This design was run with modified .lib files in place of the original ASAP7 PDK's. Gate delays, capacitances and power were changed (see the excerpt below), so these are not the results of the original ASAP7. The PDK's .lef, .gds and wire RC files are unchanged.

--- src/rtl/awg_param_ctrl.sv ---
// Front-panel parameter controller for the AWG: button edges -> edit-field FSM and parameter steps.
// Optional auto-repeat on held up/down buttons is enabled by defining AWG_AUTOREPEAT_EN.
module awg_param_ctrl #(
  parameter int unsigned NUM_WAVES  = 5,
  parameter logic [11:0] FREQ_INIT  = 12'd100,
  parameter logic [11:0] FREQ_MIN   = 12'd1,
  parameter logic [11:0] FREQ_MAX   = 12'd4000,
  parameter logic [11:0] FREQ_STEP  = 12'd10,
  parameter logic [7:0]  PHASE_STEP = 8'd8,
  parameter logic [23:0] HOLD_DLY   = 24'd5000000,
  parameter logic [23:0] RPT_PER    = 24'd1000000
) (
  input  logic        clk,
  input  logic        rst,
  input  logic        btn_mode,
  input  logic        btn_up,
  input  logic        btn_down,
  input  logic        upd_ack,
  output logic [4:0]  state,
  output logic [11:0] state_freq,
  output logic [2:0]  state_amp,
  output logic [7:0]  state_phase,
  output logic [1:0]  edit_sel,
  output logic        upd_req
);

  typedef enum logic [1:0] {
    StWave  = 2'd0,
    StFreq  = 2'd1,
    StAmp   = 2'd2,
    StPhase = 2'd3
  } field_e;

  localparam logic [4:0] LastWave = 5'(NUM_WAVES - 1);

  field_e      field_q, field_d;
  logic        btn_mode_q, btn_up_q, btn_down_q;
  logic [4:0]  state_q, state_d;
  logic [11:0] freq_q, freq_d;
  logic [2:0]  amp_q, amp_d;
  logic [7:0]  phase_q, phase_d;
  logic        upd_req_q, upd_req_d;

  logic        mode_e, up_e, dn_e;
  logic        step_up, step_dn, changed;
  logic        rpt_fire;
  logic [12:0] freq_sum, freq_diff;

  assign mode_e = btn_mode & ~btn_mode_q;
  assign up_e   = btn_up & ~btn_up_q;
  assign dn_e   = btn_down & ~btn_down_q;

`ifdef AWG_AUTOREPEAT_EN
  logic [23:0] hold_cnt_q, hold_cnt_d;

  // After the first repeat the counter is rewound so it next hits HOLD_DLY after RPT_PER cycles.
  always_comb begin
    hold_cnt_d = hold_cnt_q;
    rpt_fire   = 1'b0;
    if (!(btn_up ^ btn_down) || mode_e) begin
      hold_cnt_d = '0;
    end else if (hold_cnt_q == HOLD_DLY) begin
      rpt_fire   = 1'b1;
      hold_cnt_d = HOLD_DLY - RPT_PER + 24'd1;
    end else begin
      hold_cnt_d = hold_cnt_q + 24'd1;
    end
  end

  always_ff @(posedge clk) begin
    if (rst) begin
      hold_cnt_q <= '0;
    end else begin
      hold_cnt_q <= hold_cnt_d;
    end
  end
`else
  logic unused_rpt_params;
  assign unused_rpt_params = ^{HOLD_DLY, RPT_PER};
  assign rpt_fire = 1'b0;
`endif

  // Mode edge discards any step; simultaneous up/down edges cancel.
  assign step_up = ~mode_e & ((up_e & ~dn_e) | (rpt_fire & btn_up));
  assign step_dn = ~mode_e & ((dn_e & ~up_e) | (rpt_fire & btn_down));

  assign freq_sum  = {1'b0, freq_q} + {1'b0, FREQ_STEP};
  assign freq_diff = {1'b0, freq_q} - {1'b0, FREQ_STEP};

  always_comb begin
    field_d = field_q;
    state_d = state_q;
    freq_d  = freq_q;
    amp_d   = amp_q;
    phase_d = phase_q;

    if (mode_e) begin
      unique case (field_q)
        StWave:  field_d = StFreq;
        StFreq:  field_d = StAmp;
        StAmp:   field_d = StPhase;
        StPhase: field_d = StWave;
        default: field_d = StWave;
      endcase
    end

    if (step_up) begin
      unique case (field_q)
        StWave:  state_d = (state_q == LastWave) ? 5'd0 : state_q + 5'd1;
        StFreq:  freq_d  = (freq_sum > {1'b0, FREQ_MAX}) ? FREQ_MAX : freq_sum[11:0];
        StAmp:   amp_d   = (amp_q == 3'd7) ? 3'd7 : amp_q + 3'd1;
        StPhase: phase_d = phase_q + PHASE_STEP;
        default: ;
      endcase
    end else if (step_dn) begin
      unique case (field_q)
        StWave:  state_d = (state_q == 5'd0) ? LastWave : state_q - 5'd1;
        StFreq:  freq_d  = (freq_diff[12] || (freq_diff[11:0] < FREQ_MIN)) ? FREQ_MIN
                                                                            : freq_diff[11:0];
        StAmp:   amp_d   = (amp_q == 3'd0) ? 3'd0 : amp_q - 3'd1;
        StPhase: phase_d = phase_q - PHASE_STEP;
        default: ;
      endcase
    end

    changed = (state_d != state_q) || (freq_d != freq_q) || (amp_d != amp_q) ||
              (phase_d != phase_q);

    upd_req_d = upd_req_q;
    if (changed) begin
      upd_req_d = 1'b1;
    end else if (upd_ack) begin
      upd_req_d = 1'b0;
    end
  end

  always_ff @(posedge clk) begin
    if (rst) begin
      // Load current levels so a button held through reset yields no edge.
      btn_mode_q <= btn_mode;
      btn_up_q   <= btn_up;
      btn_down_q <= btn_down;
      field_q    <= StWave;
      state_q    <= 5'd0;
      freq_q     <= FREQ_INIT;
      amp_q      <= 3'd7;
      phase_q    <= 8'd0;
      upd_req_q  <= 1'b0;
    end else begin
      btn_mode_q <= btn_mode;
      btn_up_q   <= btn_up;
      btn_down_q <= btn_down;
      field_q    <= field_d;
      state_q    <= state_d;
      freq_q     <= freq_d;
      amp_q      <= amp_d;
      phase_q    <= phase_d;
      upd_req_q  <= upd_req_d;
    end
  end

  assign state       = state_q;
  assign state_freq  = freq_q;
  assign state_amp   = amp_q;
  assign state_phase = phase_q;
  assign edit_sel    = field_q;
  assign upd_req     = upd_req_q;

endmodule

--- config.mk ---
export PLATFORM = asap7
export DESIGN_NAME = awg_param_ctrl
export DESIGN_NICKNAME = d
export VERILOG_FILES = /design/src/rtl/awg_param_ctrl.sv
export SDC_FILE = /design/constraint.sdc
export NUM_CORES = 1
export LEC_CHECK = 0
export BC_NLDM_LIB_FILES = /design/modified/asap7sc7p5t_AO_RVT_FF_nldm_211120.lib /design/modified/asap7sc7p5t_INVBUF_RVT_FF_nldm_220122.lib /design/modified/asap7sc7p5t_OA_RVT_FF_nldm_211120.lib /design/modified/asap7sc7p5t_SIMPLE_RVT_FF_nldm_211120.lib /design/modified/asap7sc7p5t_SEQ_RVT_FF_nldm_220123.lib
export BUFFER_PORTS_ARGS = -buffer_cell BUFx2_ASAP7_75t_R
export CORE_MARGIN = 2.5
export CORE_UTILIZATION = 40
export CORNER = BC
export CTS_BUF_LIST = BUFx4_ASAP7_75t_R BUFx8_ASAP7_75t_R
export DETAILED_ROUTE_END_ITERATION = 12
export HOLD_SLACK_MARGIN = 10.0
export SYNTH_ARGS = -nofsm -noshare
export SYNTH_HDL_FRONTEND = slang
export SYNTH_SLANG_ARGS = --single-unit
--- constraint.sdc ---
# times in ps, capacitances in fF
create_clock -name clk -period 238 [get_ports clk]
set_clock_uncertainty 15 [all_clocks]
set_input_delay 47.6 -clock clk [delete_from_list [all_inputs] [get_ports clk]]
set_output_delay 47.6 -clock clk [all_outputs]
set_load 0.5 [all_outputs]
--- asap7_excerpts/config.mk ---
# Some lines of asap7/config.mk
# A value set with ?= is a default, which the design's own settings replace.
export DONT_USE_CELLS          = *x1p*_ASAP7* *xp*_ASAP7*
export DONT_USE_CELLS          += SDF* ICG*
export MIN_ROUTING_LAYER       ?= M2
export MIN_CLK_ROUTING_LAYER   ?= M4
export MAX_ROUTING_LAYER       ?= M7
--- asap7_excerpts/tech.lef ---
# Some lines of asap7/lef/asap7_tech_1x_201209.lef
LAYER M1
  TYPE ROUTING ;
  DIRECTION VERTICAL ;
  PITCH 0.036 ;
  WIDTH 0.018 ;
END M1
LAYER M2
  TYPE ROUTING ;
  DIRECTION HORIZONTAL ;
  WIDTH 0.018 ;
  PITCH 0.045 0.036 ;
END M2
LAYER M3
  TYPE ROUTING ;
  DIRECTION VERTICAL ;
  PITCH 0.036 ;
  WIDTH 0.018 ;
END M3
LAYER M4
  TYPE ROUTING ;
  DIRECTION HORIZONTAL ;
  PITCH 0.048 ;
  WIDTH 0.024 ;
END M4
LAYER M5
  TYPE ROUTING ;
  DIRECTION VERTICAL ;
  PITCH 0.048 ;
  WIDTH 0.024 ;
END M5
LAYER M6
  TYPE ROUTING ;
  DIRECTION HORIZONTAL ;
  PITCH 0.064 ;
  WIDTH 0.032 ;
END M6
LAYER M7
  TYPE ROUTING ;
  DIRECTION VERTICAL ;
  PITCH 0.064 ;
  WIDTH 0.032 ;
  TYPE ROUTING ;
  DIRECTION VERTICAL ;
END M7
# Some lines of asap7/lef/asap7sc7p5t_28_R_1x_220121a.lef
SITE asap7sc7p5t
  CLASS CORE ;
  SIZE 0.054 BY 0.270 ;
END asap7sc7p5t
--- asap7_excerpts/setRC.tcl ---
# Some lines of asap7/setRC.tcl
# kohm/um and fF/um, for estimates until the routed wires are extracted.
set_layer_rc -layer M2 -resistance 4.62311E-02 -capacitance 1.84542E-01
set_layer_rc -layer M3 -resistance 3.63251E-02 -capacitance 1.53955E-01
set_layer_rc -layer M4 -resistance 2.03083E-02 -capacitance 1.89434E-01
set_layer_rc -layer M5 -resistance 1.93005E-02 -capacitance 1.71593E-01
set_layer_rc -layer M6 -resistance 1.18619E-02 -capacitance 1.76146E-01
set_layer_rc -layer M7 -resistance 1.25311E-02 -capacitance 1.47030E-01
set_wire_rc -signal -resistance 3.23151E-02 -capacitance 1.73323E-01
set_wire_rc -clock -resistance 5.13971E-02 -capacitance 1.44549E-01
--- asap7_excerpts/modified/cells.lib ---
/* modified .lib: these are not the original PDK's values */
/* An excerpt, not the whole library; the values are the modified ones that the flow read. It holds,
   for a selection of cell families, the type with the most total area after synthesis of the first
   run. It also covers part of the worst setup path after layout of the first run. Delay tables are
   given for some arcs of that path, cut to the rows and columns near its slews and loads. Further
   tables are examples, with their first few index points only. Units and nominal conditions, the
   same in each file, are given once. Other cells, attributes and tables are omitted. */
/* /design/modified/asap7sc7p5t_AO_RVT_FF_nldm_211120.lib (modified) */
library (asap7sc7p5t_AO_RVT_FF_nldm_211120) {
  delay_model : table_lookup;
  capacitive_load_unit (1,ff);
  leakage_power_unit : "1pW";
  time_unit : "1ps";
  voltage_unit : "1V";
  nom_voltage : 0.77;
  lu_table_template (delay_template_7x7_x1) {
    variable_1 : input_net_transition;
    variable_2 : total_output_net_capacitance;
  }
  power_lut_template (power_template_7x7_x1) {
    variable_1 : input_transition_time;
    variable_2 : total_output_net_capacitance;
  }
  cell (AO211x2_ASAP7_75t_R) {
    area : 0.23328;
    pin (Y) {
      direction : output;
      function : "(A1 * A2) + (B) + (C)";
      max_capacitance : 92.16;
      timing () {
        related_pin : "A2";
        timing_sense : positive_unate;
        timing_type : combinational;
        cell_rise (delay_template_7x7_x1) {
          index_1 ("5, 10, 20");
          index_2 ("1.44, 2.88");
          values ( \
            "17.6304, 20.0009", \
            "18.4497, 20.8265", \
            "20.104, 22.4688" \
          );
        }
      }
    }
    pin (A1) {
      direction : input;
      capacitance : 1.28876;
      rise_capacitance : 1.26868;
      fall_capacitance : 1.28876;
    }
    pin (A2) {
      direction : input;
      capacitance : 1.22122;
      rise_capacitance : 1.20962;
      fall_capacitance : 1.22122;
    }
    pin (B) {
      direction : input;
      capacitance : 1.16588;
      rise_capacitance : 1.14612;
      fall_capacitance : 1.16588;
    }
    pin (C) {
      direction : input;
      capacitance : 1.21784;
      rise_capacitance : 1.21784;
      fall_capacitance : 1.21525;
    }
  }
  cell (AO21x1_ASAP7_75t_R) {
    area : 0.08748;
    leakage_power () {
      value : 101.699;
    }
    pin (Y) {
      direction : output;
      function : "(A1 * A2) + (B)";
      max_capacitance : 46.08;
      internal_power () {
        related_pin : "B";
        when : "(!A1 * !A2)";
        rise_power (power_template_7x7_x1) {
          index_1 ("5, 10, 20");
          index_2 ("0.72, 1.44");
          values ( \
            "0.090931, 0.0952088", \
            "0.0865649, 0.0900849", \
            "0.0840084, 0.0871992" \
          );
        }
      }
    }
    pin (A1) {
      direction : input;
      capacitance : 0.79981;
      rise_capacitance : 0.79981;
      fall_capacitance : 0.78896;
    }
    pin (A2) {
      direction : input;
      capacitance : 0.818083;
      rise_capacitance : 0.818083;
      fall_capacitance : 0.817861;
    }
    pin (B) {
      direction : input;
      capacitance : 0.818457;
      rise_capacitance : 0.808595;
      fall_capacitance : 0.818457;
    }
  }
}
/* /design/modified/asap7sc7p5t_INVBUF_RVT_FF_nldm_220122.lib (modified) */
library (asap7sc7p5t_INVBUF_RVT_FF_nldm_211120) {
  lu_table_template (delay_template_7x7_x1) {
    variable_1 : input_net_transition;
    variable_2 : total_output_net_capacitance;
  }
  cell (BUFx2_ASAP7_75t_R) {
    area : 0.0729;
    leakage_power () {
      value : 143.515;
    }
    pin (Y) {
      direction : output;
      function : "A";
      max_capacitance : 92.16;
      timing () {
        related_pin : "A";
        timing_sense : positive_unate;
        timing_type : combinational;
        cell_rise (delay_template_7x7_x1) {
          index_1 ("5, 10");
          index_2 ("1.44, 2.88");
          values ( \
            "13.988, 16.5089", \
            "15.6688, 18.1833" \
          );
        }
      }
    }
    pin (A) {
      direction : input;
      capacitance : 0.773236;
      rise_capacitance : 0.773236;
      fall_capacitance : 0.772786;
    }
  }
  cell (INVx1_ASAP7_75t_R) {
    area : 0.04374;
    leakage_power () {
      value : 70.1248;
    }
    pin (Y) {
      direction : output;
      function : "!A";
      max_capacitance : 46.08;
      timing () {
        related_pin : "A";
        timing_sense : negative_unate;
        timing_type : combinational;
        cell_rise (delay_template_7x7_x1) {
          index_1 ("5, 10");
          index_2 ("0.72, 1.44");
          values ( \
            "4.53029, 6.25288", \
            "5.8195, 7.71972" \
          );
        }
      }
    }
    pin (A) {
      direction : input;
      capacitance : 0.929854;
      rise_capacitance : 0.929802;
      fall_capacitance : 0.929854;
    }
  }
}
/* /design/modified/asap7sc7p5t_OA_RVT_FF_nldm_211120.lib (modified) */
library (asap7sc7p5t_OA_RVT_FF_nldm_211120) {
  lu_table_template (delay_template_7x7_x1) {
    variable_1 : input_net_transition;
    variable_2 : total_output_net_capacitance;
  }
  power_lut_template (power_template_7x7_x1) {
    variable_1 : input_transition_time;
    variable_2 : total_output_net_capacitance;
  }
  cell (OA21x2_ASAP7_75t_R) {
    area : 0.10206;
    leakage_power () {
      value : 233.234;
    }
    pin (Y) {
      direction : output;
      function : "(A1 * B) + (A2 * B)";
      max_capacitance : 92.16;
      internal_power () {
        related_pin : "B";
        when : "(!A1 * A2)";
        rise_power (power_template_7x7_x1) {
          index_1 ("5, 10");
          index_2 ("1.44, 2.88, 5.76");
          values ( \
            "0.17688, 0.185066, 0.194187", \
            "0.172074, 0.179716, 0.189322" \
          );
        }
      }
    }
    pin (A1) {
      direction : input;
      capacitance : 0.748212;
      rise_capacitance : 0.738245;
      fall_capacitance : 0.748212;
    }
    pin (A2) {
      direction : input;
      capacitance : 0.784673;
      rise_capacitance : 0.784673;
      fall_capacitance : 0.784589;
    }
    pin (B) {
      direction : input;
      capacitance : 0.769948;
      rise_capacitance : 0.769948;
      fall_capacitance : 0.761395;
    }
  }
  cell (OA31x2_ASAP7_75t_R) {
    area : 0.2187;
    pin (Y) {
      direction : output;
      function : "(A1 * B1) + (A2 * B1) + (A3 * B1)";
      max_capacitance : 92.16;
      timing () {
        related_pin : "A2";
        timing_sense : positive_unate;
        timing_type : combinational;
        cell_rise (delay_template_7x7_x1) {
          index_1 ("5, 10");
          index_2 ("1.44, 2.88, 5.76");
          values ( \
            "19.0912, 21.7671, 26.25", \
            "20.3421, 23.0301, 27.5218" \
          );
        }
      }
    }
    pin (A1) {
      direction : input;
      capacitance : 1.182;
      rise_capacitance : 1.16006;
      fall_capacitance : 1.182;
    }
    pin (A2) {
      direction : input;
      capacitance : 1.18721;
      rise_capacitance : 1.16796;
      fall_capacitance : 1.18721;
    }
    pin (A3) {
      direction : input;
      capacitance : 1.40201;
      rise_capacitance : 1.40201;
      fall_capacitance : 1.40009;
    }
    pin (B1) {
      direction : input;
      capacitance : 0.672958;
      rise_capacitance : 0.672958;
      fall_capacitance : 0.663854;
    }
  }
}
/* /design/modified/asap7sc7p5t_SIMPLE_RVT_FF_nldm_211120.lib (modified) */
library (asap7sc7p5t_SIMPLE_RVT_FF_nldm_250407) {
  lu_table_template (delay_template_7x7) {
    variable_1 : input_net_transition;
    variable_2 : total_output_net_capacitance;
  }
  cell (AND2x2_ASAP7_75t_R) {
    area : 0.08748;
    cell_leakage_power : 142.568;
    leakage_power () {
      value : 142.568;
    }
    pin (Y) {
      direction : output;
      function : "(A * B)";
      max_capacitance : 92.16;
    }
    pin (A) {
      direction : input;
      capacitance : 0.599459;
      rise_capacitance : 0.599459;
      fall_capacitance : 0.58749;
    }
    pin (B) {
      direction : input;
      capacitance : 0.611632;
      rise_capacitance : 0.610707;
      fall_capacitance : 0.611632;
    }
  }
  cell (AND2x4_ASAP7_75t_R) {
    area : 0.1458;
    pin (Y) {
      direction : output;
      function : "(A * B)";
      max_capacitance : 184.32;
      timing () {
        related_pin : "B";
        timing_sense : positive_unate;
        timing_type : combinational;
        cell_rise (delay_template_7x7) {
          index_1 ("20, 40");
          index_2 ("2.88, 5.76");
          values ( \
            "20.0738, 22.8563", \
            "23.7935, 26.6149" \
          );
        }
      }
    }
    pin (A) {
      direction : input;
      capacitance : 1.19599;
      rise_capacitance : 1.19599;
      fall_capacitance : 1.17202;
    }
    pin (B) {
      direction : input;
      capacitance : 1.15254;
      rise_capacitance : 1.15049;
      fall_capacitance : 1.15254;
    }
  }
  cell (AND3x2_ASAP7_75t_R) {
    area : 0.10206;
    pin (Y) {
      direction : output;
      function : "(A * B * C)";
      max_capacitance : 92.16;
      timing () {
        related_pin : "B";
        timing_sense : positive_unate;
        timing_type : combinational;
        cell_rise (delay_template_7x7) {
          index_1 ("40, 80");
          index_2 ("2.88, 5.76");
          values ( \
            "33.0369, 38.5208", \
            "38.5363, 44.09" \
          );
        }
      }
    }
    pin (A) {
      direction : input;
      capacitance : 0.693374;
      rise_capacitance : 0.692461;
      fall_capacitance : 0.693374;
    }
    pin (B) {
      direction : input;
      capacitance : 0.649075;
      rise_capacitance : 0.649075;
      fall_capacitance : 0.637431;
    }
    pin (C) {
      direction : input;
      capacitance : 0.684249;
      rise_capacitance : 0.684249;
      fall_capacitance : 0.671697;
    }
  }
  cell (AND5x2_ASAP7_75t_R) {
    area : 0.2916;
    pin (Y) {
      direction : output;
      function : "(A * B * C * D * E)";
      max_capacitance : 368.64;
      timing () {
        related_pin : "B";
        timing_sense : positive_unate;
        timing_type : combinational;
        cell_rise (delay_template_7x7) {
          index_1 ("5, 10, 20");
          index_2 ("5.76, 11.52");
          values ( \
            "35.779, 45.8652", \
            "36.9936, 47.0565", \
            "39.3018, 49.3665" \
          );
        }
      }
    }
    pin (A) {
      direction : input;
      capacitance : 1.15183;
      rise_capacitance : 1.14828;
      fall_capacitance : 1.15183;
    }
    pin (B) {
      direction : input;
      capacitance : 1.10092;
      rise_capacitance : 1.10092;
      fall_capacitance : 1.06805;
    }
    pin (C) {
      direction : input;
      capacitance : 1.13461;
      rise_capacitance : 1.13461;
      fall_capacitance : 1.10146;
    }
    pin (D) {
      direction : input;
      capacitance : 1.09932;
      rise_capacitance : 1.09932;
      fall_capacitance : 1.06239;
    }
    pin (E) {
      direction : input;
      capacitance : 1.08689;
      rise_capacitance : 1.08689;
      fall_capacitance : 1.04992;
    }
  }
  cell (NAND2x1_ASAP7_75t_R) {
    area : 0.08748;
    cell_leakage_power : 155.539;
    leakage_power () {
      value : 155.539;
    }
    pin (Y) {
      direction : output;
      function : "(!A) + (!B)";
      max_capacitance : 46.08;
      timing () {
        related_pin : "A";
        timing_sense : negative_unate;
        timing_type : combinational;
        cell_rise (delay_template_7x7) {
          index_1 ("5, 10");
          index_2 ("0.72, 1.44");
          values ( \
            "6.1264, 7.70819", \
            "7.42124, 9.01248" \
          );
        }
      }
    }
    pin (A) {
      direction : input;
      capacitance : 1.35951;
      rise_capacitance : 1.35951;
      fall_capacitance : 1.31709;
    }
    pin (B) {
      direction : input;
      capacitance : 1.36149;
      rise_capacitance : 1.35946;
      fall_capacitance : 1.36149;
    }
  }
  cell (NOR2x1_ASAP7_75t_R) {
    area : 0.08748;
    cell_leakage_power : 103.673;
    leakage_power () {
      value : 103.673;
    }
    pin (Y) {
      direction : output;
      function : "(!A * !B)";
      max_capacitance : 46.08;
      timing () {
        related_pin : "A";
        timing_sense : negative_unate;
        timing_type : combinational;
        cell_rise (delay_template_7x7) {
          index_1 ("5, 10, 20");
          index_2 ("0.72, 1.44");
          values ( \
            "6.58985, 8.42458", \
            "7.77353, 9.66682", \
            "9.29849, 11.5558" \
          );
        }
      }
    }
    pin (A) {
      direction : input;
      capacitance : 1.28554;
      rise_capacitance : 1.24225;
      fall_capacitance : 1.28554;
    }
    pin (B) {
      direction : input;
      capacitance : 1.30294;
      rise_capacitance : 1.30294;
      fall_capacitance : 1.30063;
    }
  }
  cell (OR3x1_ASAP7_75t_R) {
    area : 0.08748;
    cell_leakage_power : 93.1926;
    leakage_power () {
      value : 93.1926;
    }
    pin (Y) {
      direction : output;
      function : "(A) + (B) + (C)";
      max_capacitance : 46.08;
    }
    pin (A) {
      direction : input;
      capacitance : 0.699454;
      rise_capacitance : 0.699454;
      fall_capacitance : 0.69814;
    }
    pin (B) {
      direction : input;
      capacitance : 0.65611;
      rise_capacitance : 0.643562;
      fall_capacitance : 0.65611;
    }
    pin (C) {
      direction : input;
      capacitance : 0.691507;
      rise_capacitance : 0.677484;
      fall_capacitance : 0.691507;
    }
  }
  cell (OR4x1_ASAP7_75t_R) {
    area : 0.10206;
    pin (Y) {
      direction : output;
      function : "(A) + (B) + (C) + (D)";
      max_capacitance : 46.08;
      timing () {
        related_pin : "B";
        timing_sense : positive_unate;
        timing_type : combinational;
        cell_rise (delay_template_7x7) {
          index_1 ("10, 20");
          index_2 ("2.88, 5.76");
          values ( \
            "13.0153, 18.5076", \
            "14.6424, 20.1488" \
          );
        }
      }
    }
    pin (A) {
      direction : input;
      capacitance : 0.702915;
      rise_capacitance : 0.702915;
      fall_capacitance : 0.701257;
    }
    pin (B) {
      direction : input;
      capacitance : 0.6566;
      rise_capacitance : 0.644294;
      fall_capacitance : 0.6566;
    }
    pin (C) {
      direction : input;
      capacitance : 0.655197;
      rise_capacitance : 0.641643;
      fall_capacitance : 0.655197;
    }
    pin (D) {
      direction : input;
      capacitance : 0.674574;
      rise_capacitance : 0.659837;
      fall_capacitance : 0.674574;
    }
  }
  cell (TIELOx1_ASAP7_75t_R) {
    area : 0.04374;
    cell_leakage_power : 2.67427;
    leakage_power () {
      value : 2.67427;
    }
    pin (L) {
      direction : output;
      function : "0";
    }
  }
  cell (XNOR2x2_ASAP7_75t_R) {
    area : 0.16038;
    cell_leakage_power : 186.782;
    leakage_power () {
      value : 186.782;
    }
    pin (Y) {
      direction : output;
      function : "(A * B) + (!A * !B)";
      max_capacitance : 92.16;
      timing () {
        related_pin : "A";
        timing_sense : non_unate;
        timing_type : combinational;
        cell_rise (delay_template_7x7) {
          index_1 ("5, 10, 20");
          index_2 ("1.44, 2.88");
          values ( \
            "16.7956, 18.6322", \
            "17.7315, 19.5724", \
            "19.3694, 21.2081" \
          );
        }
      }
    }
    pin (A) {
      direction : input;
      capacitance : 1.43938;
      rise_capacitance : 1.43085;
      fall_capacitance : 1.43938;
    }
    pin (B) {
      direction : input;
      capacitance : 1.34907;
      rise_capacitance : 1.34907;
      fall_capacitance : 1.22123;
    }
  }
}
/* /design/modified/asap7sc7p5t_SEQ_RVT_FF_nldm_220123.lib (modified) */
library (asap7sc7p5t_SEQ_RVT_FF_nldm_220123) {
  lu_table_template (delay_template_7x7) {
    variable_1 : input_net_transition;
    variable_2 : total_output_net_capacitance;
  }
  power_lut_template (passive_power_template_7x1) {
    variable_1 : input_transition_time;
  }
  cell (DFFHQNx1_ASAP7_75t_R) {
    area : 0.2916;
    leakage_power () {
      value : 232.075;
    }
    pin (QN) {
      direction : output;
      function : "IQN";
      max_capacitance : 46.08;
      timing () {
        related_pin : "CLK";
        timing_sense : non_unate;
        timing_type : rising_edge;
        cell_rise (delay_template_7x7) {
          index_1 ("10, 20, 40");
          index_2 ("1.44, 2.88");
          values ( \
            "35.5298, 40.5464", \
            "37.927, 42.937", \
            "41.3419, 46.3502" \
          );
        }
      }
    }
    pin (CLK) {
      direction : input;
      capacitance : 0.736034;
      rise_capacitance : 0.729603;
      fall_capacitance : 0.736034;
      internal_power () {
        when : "(!D * !QN)";
        fall_power (passive_power_template_7x1) {
          index_1 ("5, 10, 20");
          values ( \
            "0.890524, 0.883336, 0.876938" \
          );
        }
      }
    }
    pin (D) {
      direction : input;
      capacitance : 0.876103;
      rise_capacitance : 0.876103;
      fall_capacitance : 0.873151;
    }
    ff (IQN,IQNN) {
      clocked_on : "CLK";
      next_state : "!D";
    }
  }
}
(results with the modified .lib)
The excerpt's cells in the synthesized netlist of the first run

Cells by type:

| cell             | number | area of all instances (µm²) |
|---|---|---|
| DFFHQNx1         | 31     | 9.040 |
| AO21x1           | 36     | 3.149 |
| OA21x2           | 17     | 1.735 |
| AND2x2           | 19     | 1.662 |
| INVx1            | 36     | 1.575 |
| XNOR2x2          | 9      | 1.443 |
| NAND2x1          | 16     | 1.400 |
| OR3x1            | 16     | 1.400 |
| NOR2x1           | 11     | 0.962 |
| OR4x1            | 8      | 0.816 |
| BUFx2            | 11     | 0.802 |
| AND3x2           | 5      | 0.510 |
| OA31x2           | 2      | 0.437 |
| AND2x4           | 2      | 0.292 |
| AND5x2           | 1      | 0.292 |
| AO211x2          | 1      | 0.233 |
| TIELOx1          | 1      | 0.044 |
| other types (30) | 97     | 11.635 |
| total            | 319    | 37.427 |

Worst setup path after layout of the first run, arc by arc

Loads are pin plus wire capacitance. Wire resistance can move a delay away from a plain table lookup.

Kind: register to register
Launch clock arrival: 47.0 ps

Arc by arc:

| cell     | timing arc | transitions | wire delay to the input (ps) | slew at the input (ps) | fanout | load capacitance (fF) | cell delay (ps) | arrival at the output (ps) |
|---|---|---|---|---|---|---|---|---|
| DFFHQNx1 | CLK->QN    | rise->rise  | 0.0                          | 20.1                   | 2      | 2.71                  | 42.3            | 89.3 |
| AND2x4   | B->Y       | rise->rise  | 0.2                          | 23.2                   | 2      | 2.34                  | 20.1            | 109.5 |
| AND5x2   | B->Y       | rise->rise  | 0.2                          | 8.7                    | 10     | 9.61                  | 42.7            | 152.4 |
| AND3x2   | B->Y       | rise->rise  | 1.5                          | 42.8                   | 4      | 3.65                  | 34.7            | 188.6 |
| OR4x1    | B->Y       | rise->rise  | 0.4                          | 19.9                   | 3      | 3.43                  | 15.5            | 204.5 |
| AO21x1   | A2->Y      | rise->rise  | 0.2                          | 17.0                   | 1      | 1.28                  | 14.8            | 219.6 |
| AO211x2  | A2->Y      | rise->rise  | 0.1                          | 9.7                    | 1      | 1.27                  | 18.1            | 237.8 |
| OA31x2   | A2->Y      | rise->rise  | 0.1                          | 7.8                    | 1      | 0.92                  | 18.8            | 256.7 |

Data arrival time: 256.7 ps
Data required time: 263.5 ps
Slack: 6.7 ps

(results with the modified .lib)
==> metrics.txt, run 1 <==
Die Ht 14.7 µm; Final Setup Violations 0; final worst-path cycle share 97.2%; vias per cell 6.95; first-pass GRT wire length 1.40 mm; crit path DAT 257 ps; GRT overflow 0; Net Sw Frac 31.4%; M3 Routed Length 431 µm; 1st-pass router iterations 4; VDD IR max 0.00330 V; Initial DRC Count 82; port bufs 33; Yosys warnings 1; clock transition at the registers of the reported paths 20 ps; Combinational Power Share 23.8%; synthesized instance count 319; Clock Latency Late Sink 48 ps; Core ar. 90.8 µm²; Cell Rows 35; Clock Path Buffers 2; hold path cells 3; final antenna-violating net count 0; synthesized cell area 37.4 µm²; M2 WL 347 µm; number of nets in the layout 395; largest net degree at the start of global routing 19; ratio of cells with drive above 1 in the final layout 44.6%; Yosys top cell area share 24.2%; critical path required time 263 ps; Top-Level Pins 37; vias in the first global route 2872; antenna cells 0; count of pins over their slew limit 0; Synth cell types 47; Layout Cell Area excl Fill 45.2 µm²; Flop pwr share 46.6%; Vias 3197; RSZ-0062 raised after global routing no; H-tree levels 2; routed len/inst 1.95 µm; Seq cells post-synth 31; cell count after placement 446; TritonCTS clock tree done; achievable frequency 4.32 GHz; DP Area 43.8 µm²; Horiz. Die Dim 14.7 µm; Fill cells 522; Startpoint Class flip-flop; path depth of the worst reg2reg path 7; DP HPWL 701 µm; Mean Syn Cell Area 0.117 µm²; relative slew slack 80.5%; Die ar. 215 µm²; Finished Layout Cells 460; register area share after synthesis 24.2%; Setup TNS Final 0 ps; clock root buffer BUFx4; Placer Congestion 0.531; Hold Fails Final Rpt 0; setup slack, reg-to-reg 7 ps; critical path launch point btn_down_q; Hold Crit Class in2reg; Clk pwr share 29.6%; Hold Slack 17.3 ps; worst r2r src btn_down_q; Critical Path Sink upd_req; Internal Power 0.377 mW; initial core utilization 41.2%; Switch Pwr 0.173 mW; FF-to-FF End upd_req; residual DRC count 0; M4 WL 95 µm; largest area contributor in the netlist DFFHQNx1; status finished clean; routed wire length 896 µm; crit-path max FO 10; Tmin final 231 ps; Max Cap Viol 0; measured slew at the worst slew-check pin 62.3 ps; post-layout util 49.7%; leak pwr 52.1 nW; CTS Buf Count 5; crit path capture type flip-flop; CTS Sinks 31; P&R area growth vs syn 20.7%; Tot GR Track Use 4.96%; synth top area cells DFFHQNx1 24%, AO21x1 8.4%, OA21x2 4.6%; critical path class reg2reg; Power Density 12200 nW/µm²
## how the worst min path moves through the flow
stage | from | end | slack (ps)
after floorplan | btn_down | btn_down_q | 24
after global placement | state_amp[0] | state_amp[1] | 38
after detailed placement | state_amp[0] | state_amp[1] | 39
after CTS | btn_down | btn_down_q | 16
after global routing | btn_up | btn_up_q | 17
final | btn_mode | btn_mode_q | 17
## power by group through the flow
stage / clock network (mW) / logic [mW] / registers [mW]
after CTS: 0.167 / 0.132 / 0.256
after global placement: 0 / 0.130 / 0.266
after global routing: 0.172 / 0.137 / 0.257
after floorplan: 0 / 0.104 / 0.265
after detailed placement: 0 / 0.129 / 0.266
final: 0.163 / 0.131 / 0.256
## synth_stat cells, drive strengths merged
cell / number
AO21: 38
XNOR2: 9
AND3: 25
INV: 38
OA31: 2
AOI221: 1
NAND3: 2
OAI21: 6
BUF: 18
AND4: 9
OR3: 18
OA222: 1
OR4: 8
TIELO: 1
OA21: 17
OR2: 5
AND5: 2
AO32: 3
NOR2: 11
AO22: 4
NOR3: 1
AO211: 1
DFFHQN: 31
AO31: 1
AND2: 21
NAND2: 18
AOI21: 5
AO221: 10
OR5: 5
OA211: 8
## cells by family after synthesis
family | count (synthesis) | synth area share, %
AND/OR/NAND/NOR | 125 | 33.2
flip-flops | 31 | 24.2
AO/OA/AOI/OAI | 97 | 29.3
other | 1 | 0.117
XOR/XNOR | 9 | 3.86
buffers and inverters | 56 | 9.43
## state kept, by name, summed over array words and instances (netlist names)
signal / count
state: 5
upd_req: 1
btn_up_q: 1
state_freq: 12
btn_mode_q: 1
state_phase: 5
btn_down_q: 1
state_amp: 3
edit_sel: 2
## per-stage QoR
| step | total power [mW] | setup WS, ps |
|---|---|---|
| 2_1_floorplan | 0.369 | 4.21 |
| 3_3_place_gp | 0.395 | -19.9 |
| 3_5_place_dp | 0.395 | -21.3 |
| 5_1_grt | 0.565 | 1.36 |
| 4_1_cts | 0.555 | 1.31 |
| 6_report | 0.550 | 6.74 |
## repair_timing
item                                    CTS  global route
hold buffers                              6             0
endpoints found under the setup margin    0             1
hold endpoints to repair                  3             0
resized for setup                         0             1
setup buffers                             0             0
## layout make-up
type / instances / area [µm²] / area share (%)
Tie cell: 3 / 0.131 / 0.291
Multi-Input combinational cell: 231 / 24.8 / 54.9
Inverter: 38 / 1.71 / 3.78
Clock buffer: 8 / 0.962 / 2.13
Sequential cell: 31 / 9.05 / 20.0
Tap cell: 70 / 2.04 / 4.52
Timing Repair Buffer: 79 / 6.46 / 14.3
## cell usage in the layout (no fill, tap or decap), drive strengths merged
cell type   n
XNOR2       9
OA21       17
AO211       1
AO21       38
AO31        1
AOI221      1
DFFHQN     31
AO22        4
INV        38
OR4         8
OA31        2
AND2       21
TIELO       3
OR3        18
AND4        9
OAI21       6
OR2         5
NAND2      18
AO221      10
BUF        87
OA222       1
OR5         5
NAND3       2
AOI21       5
AND5        2
AO32        3
NOR3        1
AND3       25
OA211       8
NOR2       11
## critical path, stage by stage, from the launching register on
cell      delay, ps
DFFHQNx1         42
AND2x4           20
AND5x2           43
AND3x2           35
OR4x1            16
AO21x1           15
AO211x2          18
OA31x2           19
## metal layers
metal / track usage (%) / vias to the layer above / share of wire [%]
M7: 0 / - / 0
M6: 0 / 0 / 0
M5: 1.11 / 0 / 2.5
M4: 1.86 / 28 / 11
M3: 9.88 / 183 / 48
M2: 11.1 / 1705 / 39
M1: - / 1281 / -
Power figures use the tool's default switching activity.
==> inputs of run 2 (changes only) <==
--- a/config.mk
+++ b/config.mk
@@ -5,6 +5,7 @@
 export SDC_FILE = /design/constraint.sdc
 export NUM_CORES = 1
 export LEC_CHECK = 0
+export ABC_AREA = 1
 export BC_NLDM_LIB_FILES = /design/modified/asap7sc7p5t_AO_RVT_FF_nldm_211120.lib /design/modified/asap7sc7p5t_INVBUF_RVT_FF_nldm_220122.lib /design/modified/asap7sc7p5t_OA_RVT_FF_nldm_211120.lib /design/modified/asap7sc7p5t_SIMPLE_RVT_FF_nldm_211120.lib /design/modified/asap7sc7p5t_SEQ_RVT_FF_nldm_220123.lib
 export BUFFER_PORTS_ARGS = -buffer_cell BUFx2_ASAP7_75t_R
 export CORE_MARGIN = 2.5
(results with the modified .lib)
==> metrics.txt, run 2 <==
ratio of cells with drive above 1 in the final layout 42.5%; port bufs 33; Clock Path Buffers 2; residual DRC count 0; Tot GR Track Use 4.92%; violated checks setup timing; post-layout util 53.9%; antenna cells 0; synthesized cell area 39.0 µm²; synth top area cells DFFHQNx1 23%, NAND2x1 10%, NOR2x1 8.3%; first-pass GRT wire length 1.46 mm; Hold Fails Final Rpt 0; Crit-path slowest cell DFFHQNx2; Initial DRC Count 62; Cell Rows 35; DP HPWL 726 µm; crit path capture type flip-flop; Yosys top cell area share 23.2%; critical path required time 261 ps; routed wire length 886 µm; leak pwr 63.4 nW; total power 0.603 mW; Seq cells post-synth 31; synth cell count leaders 46 x NAND2x1, 40 x INVx1, 37 x NOR2x1, 31 x DFFHQNx1; Flop pwr share 42.9%; clock transition at the registers of the reported paths 21 ps; CTS Buf Count 5; Placer Congestion 0.579; VDD IR max 0.00373 V; initial core utilization 42.0%; Hold Crit Class in2reg; RSZ-0062 raised after global routing yes; crit path DAT 280 ps; measured slew at the worst slew-check pin 109 ps; Vias 3206; number of nets in the layout 450; most numerous cell on the critical path AOI21x1; crit-path max FO 6; Largest register FFs 12; Power Density 12000 nW/µm²; critical path class reg2reg; most numerous cell in the Yosys netlist NAND2x1; commonest non-fill, non-tap cell in the layout BUFx3; Setup TNS Final -20.4 ps; largest area contributor in the netlist DFFHQNx1; largest net degree at the start of global routing 18; final antenna-violating net count 0; relative slew slack 65.9%; Net Sw Frac 34.4%; H-tree levels 2; vias in the first global route 3081; Post-synth ARST share 0%; clock root buffer BUFx4; family with the most delay on the worst path compound AO/OA/AOI/OAI gates; Die ar. 221 µm²; routed len/inst 1.72 µm; Max Cap Viol 0; GRT overflow 0; synthesized instance count 342; count of pins over their slew limit 0; Cell Chain, Critical Path OAI21x1 > NAND3x1 > XOR2x2 > AOI21x1 > NAND2x1 > OAI21x1 > NAND2x2 > AOI21x1 > XOR2x2 > NAND2x1 > NOR2x1 > AOI21x1; Die Ht 14.9 µm; register area share after synthesis 23.2%; Synth cell types 36; top_reg_cell synth DFFHQNx1; Startpoint Class flip-flop; Switch Pwr 0.208 mW; CP max stage delay 46 ps; 1st-pass router iterations 3; Yosys warnings 1; Top-Level Pins 37; CTS Sinks 31; TritonCTS clock tree done; Clock Latency Late Sink 48 ps; most frequent cells in the layout 64 x BUFx3, 45 x NAND2x1, 40 x INVx1, 39 x BUFx2, 37 x NOR2x1; Combinational Power Share 29.9%; final setup margin -18.1 ps; Final Setup Violations 2; Tmin final 256 ps; vias per cell 6.23; Core ar. 92.9 µm²; WP buf/inv 0; achievable frequency 3.90 GHz; final worst-path cycle share 108%; status finished with violations; Internal Power 0.396 mW; Clk pwr share 27.2%; Mean Syn Cell Area 0.114 µm²; P&R area growth vs syn 28.5%; Horiz. Die Dim 14.9 µm
## run 2: final timing paths
check                      start  cells past startpoint        endpoint  slack (ps)
setup / recovery   state_freq[1]                     12         upd_req         -18
hold / removal            btn_up                      3        btn_up_q          13
setup reg to reg   state_freq[1]                     12         upd_req         -18
hold reg to reg   state_phase[7]                      1  state_phase[7]          33
## run 2: layer usage
layer / GRT usage [%] / part of all wire (%) / wire [µm]
M2: 10.7 / 40 / 356
M3: 10.0 / 49 / 434
M4: 2.19 / 9.4 / 83
M5: 0.747 / 1.2 / 11
M6: 0 / 0 / 0
M7: 0 / 0 / 0
## run 2: cell type report
cell class	count	area, µm²
repair buffers	109	9.32
fillers	539	42.8
flip-flops and latches	31	9.08
tie cells	3	0.131
clock buffers	8	0.962
multi-input cells	249	26.5
well taps	70	2.04
inverters	45	2.07
## run 2: cells by family (layout without fill, tap and decap cells)
kind of cell	Yosys count	after routing	synth area share (%)
simple gates	134	134	34.1
xor+xnor	17	17	6.99
flops	31	31	23.2
compound gates	98	98	26.7
other cells	1	3	0.112
buf+inv	61	162	8.94
## run 2: power groups by stage
| stage | clock [mW] | combinational (mW) | sequential [mW] |
|---|---|---|---|
| after floorplan | 0 | 0.139 | 0.265 |
| after global placement | 0 | 0.179 | 0.268 |
| after detailed placement | 0 | 0.179 | 0.268 |
| after CTS | 0.166 | 0.181 | 0.259 |
| after global routing | 0.172 | 0.189 | 0.259 |
| final | 0.164 | 0.181 | 0.259 |
## run 2: what timing repair did
item | in CTS | in global routing
setup buffers | 1 | 2
hold buffers | 6 | 0
hold endpoints to repair | 3 | 0
pin swaps | 1 | 0
resized for setup | 1 | 0
endpoints found under the setup margin | 3 | 7
## run 2: metrics by stage
step | std cells | cell area [µm²] | worst slack (ps) | hold WS (ps)
floorplan | 344 | 39.2 | -22.2 | 24.1
global placement | 500 | 48.6 | -29.9 | 32.6
detailed placement | 500 | 48.6 | -33.1 | 32.9
CTS | 515 | 50.1 | -15.8 | 12.7
global route | 515 | 50.1 | -25.2 | 12.0
finish | 515 | 50.1 | -18.1 | 13.0
## run 2: worst min-delay path, delay by kind of cell
kind	cells	cell delay, ps
buf+inv	3	41
==> inputs of run 3 (changes only) <==
--- a/config.mk
+++ b/config.mk
@@ -7,13 +7,14 @@
 export LEC_CHECK = 0
 export ABC_AREA = 1
 export BC_NLDM_LIB_FILES = /design/modified/asap7sc7p5t_AO_RVT_FF_nldm_211120.lib /design/modified/asap7sc7p5t_INVBUF_RVT_FF_nldm_220122.lib /design/modified/asap7sc7p5t_OA_RVT_FF_nldm_211120.lib /design/modified/asap7sc7p5t_SIMPLE_RVT_FF_nldm_211120.lib /design/modified/asap7sc7p5t_SEQ_RVT_FF_nldm_220123.lib
-export BUFFER_PORTS_ARGS = -buffer_cell BUFx2_ASAP7_75t_R
 export CORE_MARGIN = 2.5
-export CORE_UTILIZATION = 40
+export CORE_UTILIZATION = 50
 export CORNER = BC
 export CTS_BUF_LIST = BUFx4_ASAP7_75t_R BUFx8_ASAP7_75t_R
 export DETAILED_ROUTE_END_ITERATION = 12
+export DONT_BUFFER_PORTS = 1
 export HOLD_SLACK_MARGIN = 10.0
+export PLACE_DENSITY = 0.7
 export SYNTH_ARGS = -nofsm -noshare
 export SYNTH_HDL_FRONTEND = slang
 export SYNTH_SLANG_ARGS = --single-unit
(results with the modified .lib)
==> metrics.txt, run 3 (synthesis gave the netlist of run 2 again) <==
RSZ-0062 raised after global routing yes; crit path capture type flip-flop; 1st-pass router iterations 3; Final Setup Violations 2; violated checks hold timing, setup timing; Die Ht 13.8 µm; Die ar. 191 µm²; Power Density 12300 nW/µm²; CTS Sinks 31; Initial DRC Count 63; Crit-path slowest cell DFFHQNx2; GRT overflow 0; critical path class reg2reg; post-layout util 65.9%; measured slew at the worst slew-check pin 105 ps; count of pins over their slew limit 0; final setup margin -15.1 ps; P&R area growth vs syn 23.7%; vias per cell 6.47; achievable frequency 3.95 GHz; commonest non-fill, non-tap cell in the layout BUFx3; routed len/inst 1.81 µm; final worst-path cycle share 106%; Clock Latency Late Sink 49 ps; Net Sw Frac 34.8%; antenna cells 0; Max Cap Viol 0; most numerous cell on the critical path AOI21x1; CP max stage delay 43 ps; status finished with violations; Tmin final 253 ps; Flop pwr share 43.6%; critical path required time 264 ps; Clk pwr share 27.7%; Horiz. Die Dim 13.8 µm; most frequent cells in the layout 64 x BUFx3, 45 x NAND2x1, 40 x INVx1, 37 x NOR2x1; Cell Chain, Critical Path OAI21x1 > NAND3x1 > BUFx3 > NAND3x1 > AOI21x1 > NAND2x1 > OAI21x1 > NAND2x2 > AOI21x1 > XOR2x2 > NAND2x1 > NOR2x1 > AOI21x1; initial core utilization 53.2%; Vias 3150; largest net degree at the start of global routing 18; vias in the first global route 3059; relative slew slack 67.2%; Internal Power 0.388 mW; number of nets in the layout 430; crit path DAT 279 ps; ratio of cells with drive above 1 in the final layout 40.0%; clock transition at the registers of the reported paths 21 ps; VDD IR max 0.00365 V; Hold Slack -22.4 ps; crit-path max FO 6; WP buf/inv 1; clock root buffer BUFx4; family with the most delay on the worst path compound AO/OA/AOI/OAI gates; Placer Congestion 0.587; TritonCTS clock tree done; first-pass GRT wire length 1.44 mm; residual DRC count 0; H-tree levels 2; Hold Fails Final Rpt 6; DP HPWL 721 µm; routed wire length 881 µm; Startpoint Class flip-flop; Combinational Power Share 28.7%; Switch Pwr 0.207 mW; leak pwr 61.0 nW; port bufs 0; Tot GR Track Use 5.65%; Cell Rows 31; Core ar. 73.2 µm²; CTS Buf Count 5; final antenna-violating net count 0; Clock Path Buffers 2; DP Area 45.5 µm²; Layout Cell Area excl Fill 48.2 µm²; Hold Crit Class in2reg; Largest register FFs 12; setup slack, reg-to-reg -15 ps; Top-Level Pins 37
run 3: what timing repair did:
action                                 in CTS  in global routing
setup endpoints to repair                   2                  8
hold buffers                               20                  1
setup buffers                               1                  1
endpoints found under the hold margin      14                  8
pin swaps                                   1                  3
resized for setup                           1                  3
run 3: area by class of cell:
type,count,area (µm²)
well taps,62,1.81
clock inverters,1,0.0875
clock buffers,7,0.860
tie cells,3,0.131
repair buffers,89,7.71
multi-input cells,249,26.5
fillers,399,25.0
inverters,45,2.07
flip-flops and latches,31,9.10
run 3: worst paths after layout:
| kind | from | to | cells past startpoint |
|---|---|---|---|
| worst max-delay path | state_freq[3] | upd_req | 13 |
| worst min-delay path | rst | upd_req | 1 |
| worst max register to register | state_freq[3] | upd_req | 13 |
| worst min register to register | state_phase[7] | state_phase[7] | 1 |
run 3: routing by layer:
metal / wire length, µm / up-vias / global-route usage [%]
M1: - / 1288 / -
M2: 308 / 1659 / 11.1
M3: 426 / 178 / 11.7
M4: 116 / 25 / 3.08
M5: 30 / 0 / 1.52
M6: 0 / 0 / 0
M7: 0 / - / 0
run 3: stage by stage:
step / std cells / power [mW] / TNS, ps / worst slack (ps)
CTS: 485 / 0.596 / -18.4 / -14.0
floorplan: 344 / 0.404 / -28.1 / -22.2
global route: 487 / 0.611 / -38.3 / -24.3
detailed placement: 456 / 0.434 / -24.1 / -17.4
finish: 487 / 0.595 / -19.7 / -15.1
global placement: 456 / 0.433 / -17.8 / -14.2
run 3: power groups by stage:
stage,combinational (mW),sequential [mW],clock (mW)
after floorplan,0.139,0.265,0
after global placement,0.165,0.268,0
after detailed placement,0.165,0.268,0
after CTS,0.171,0.259,0.167
after global routing,0.178,0.260,0.173
final,0.171,0.259,0.165
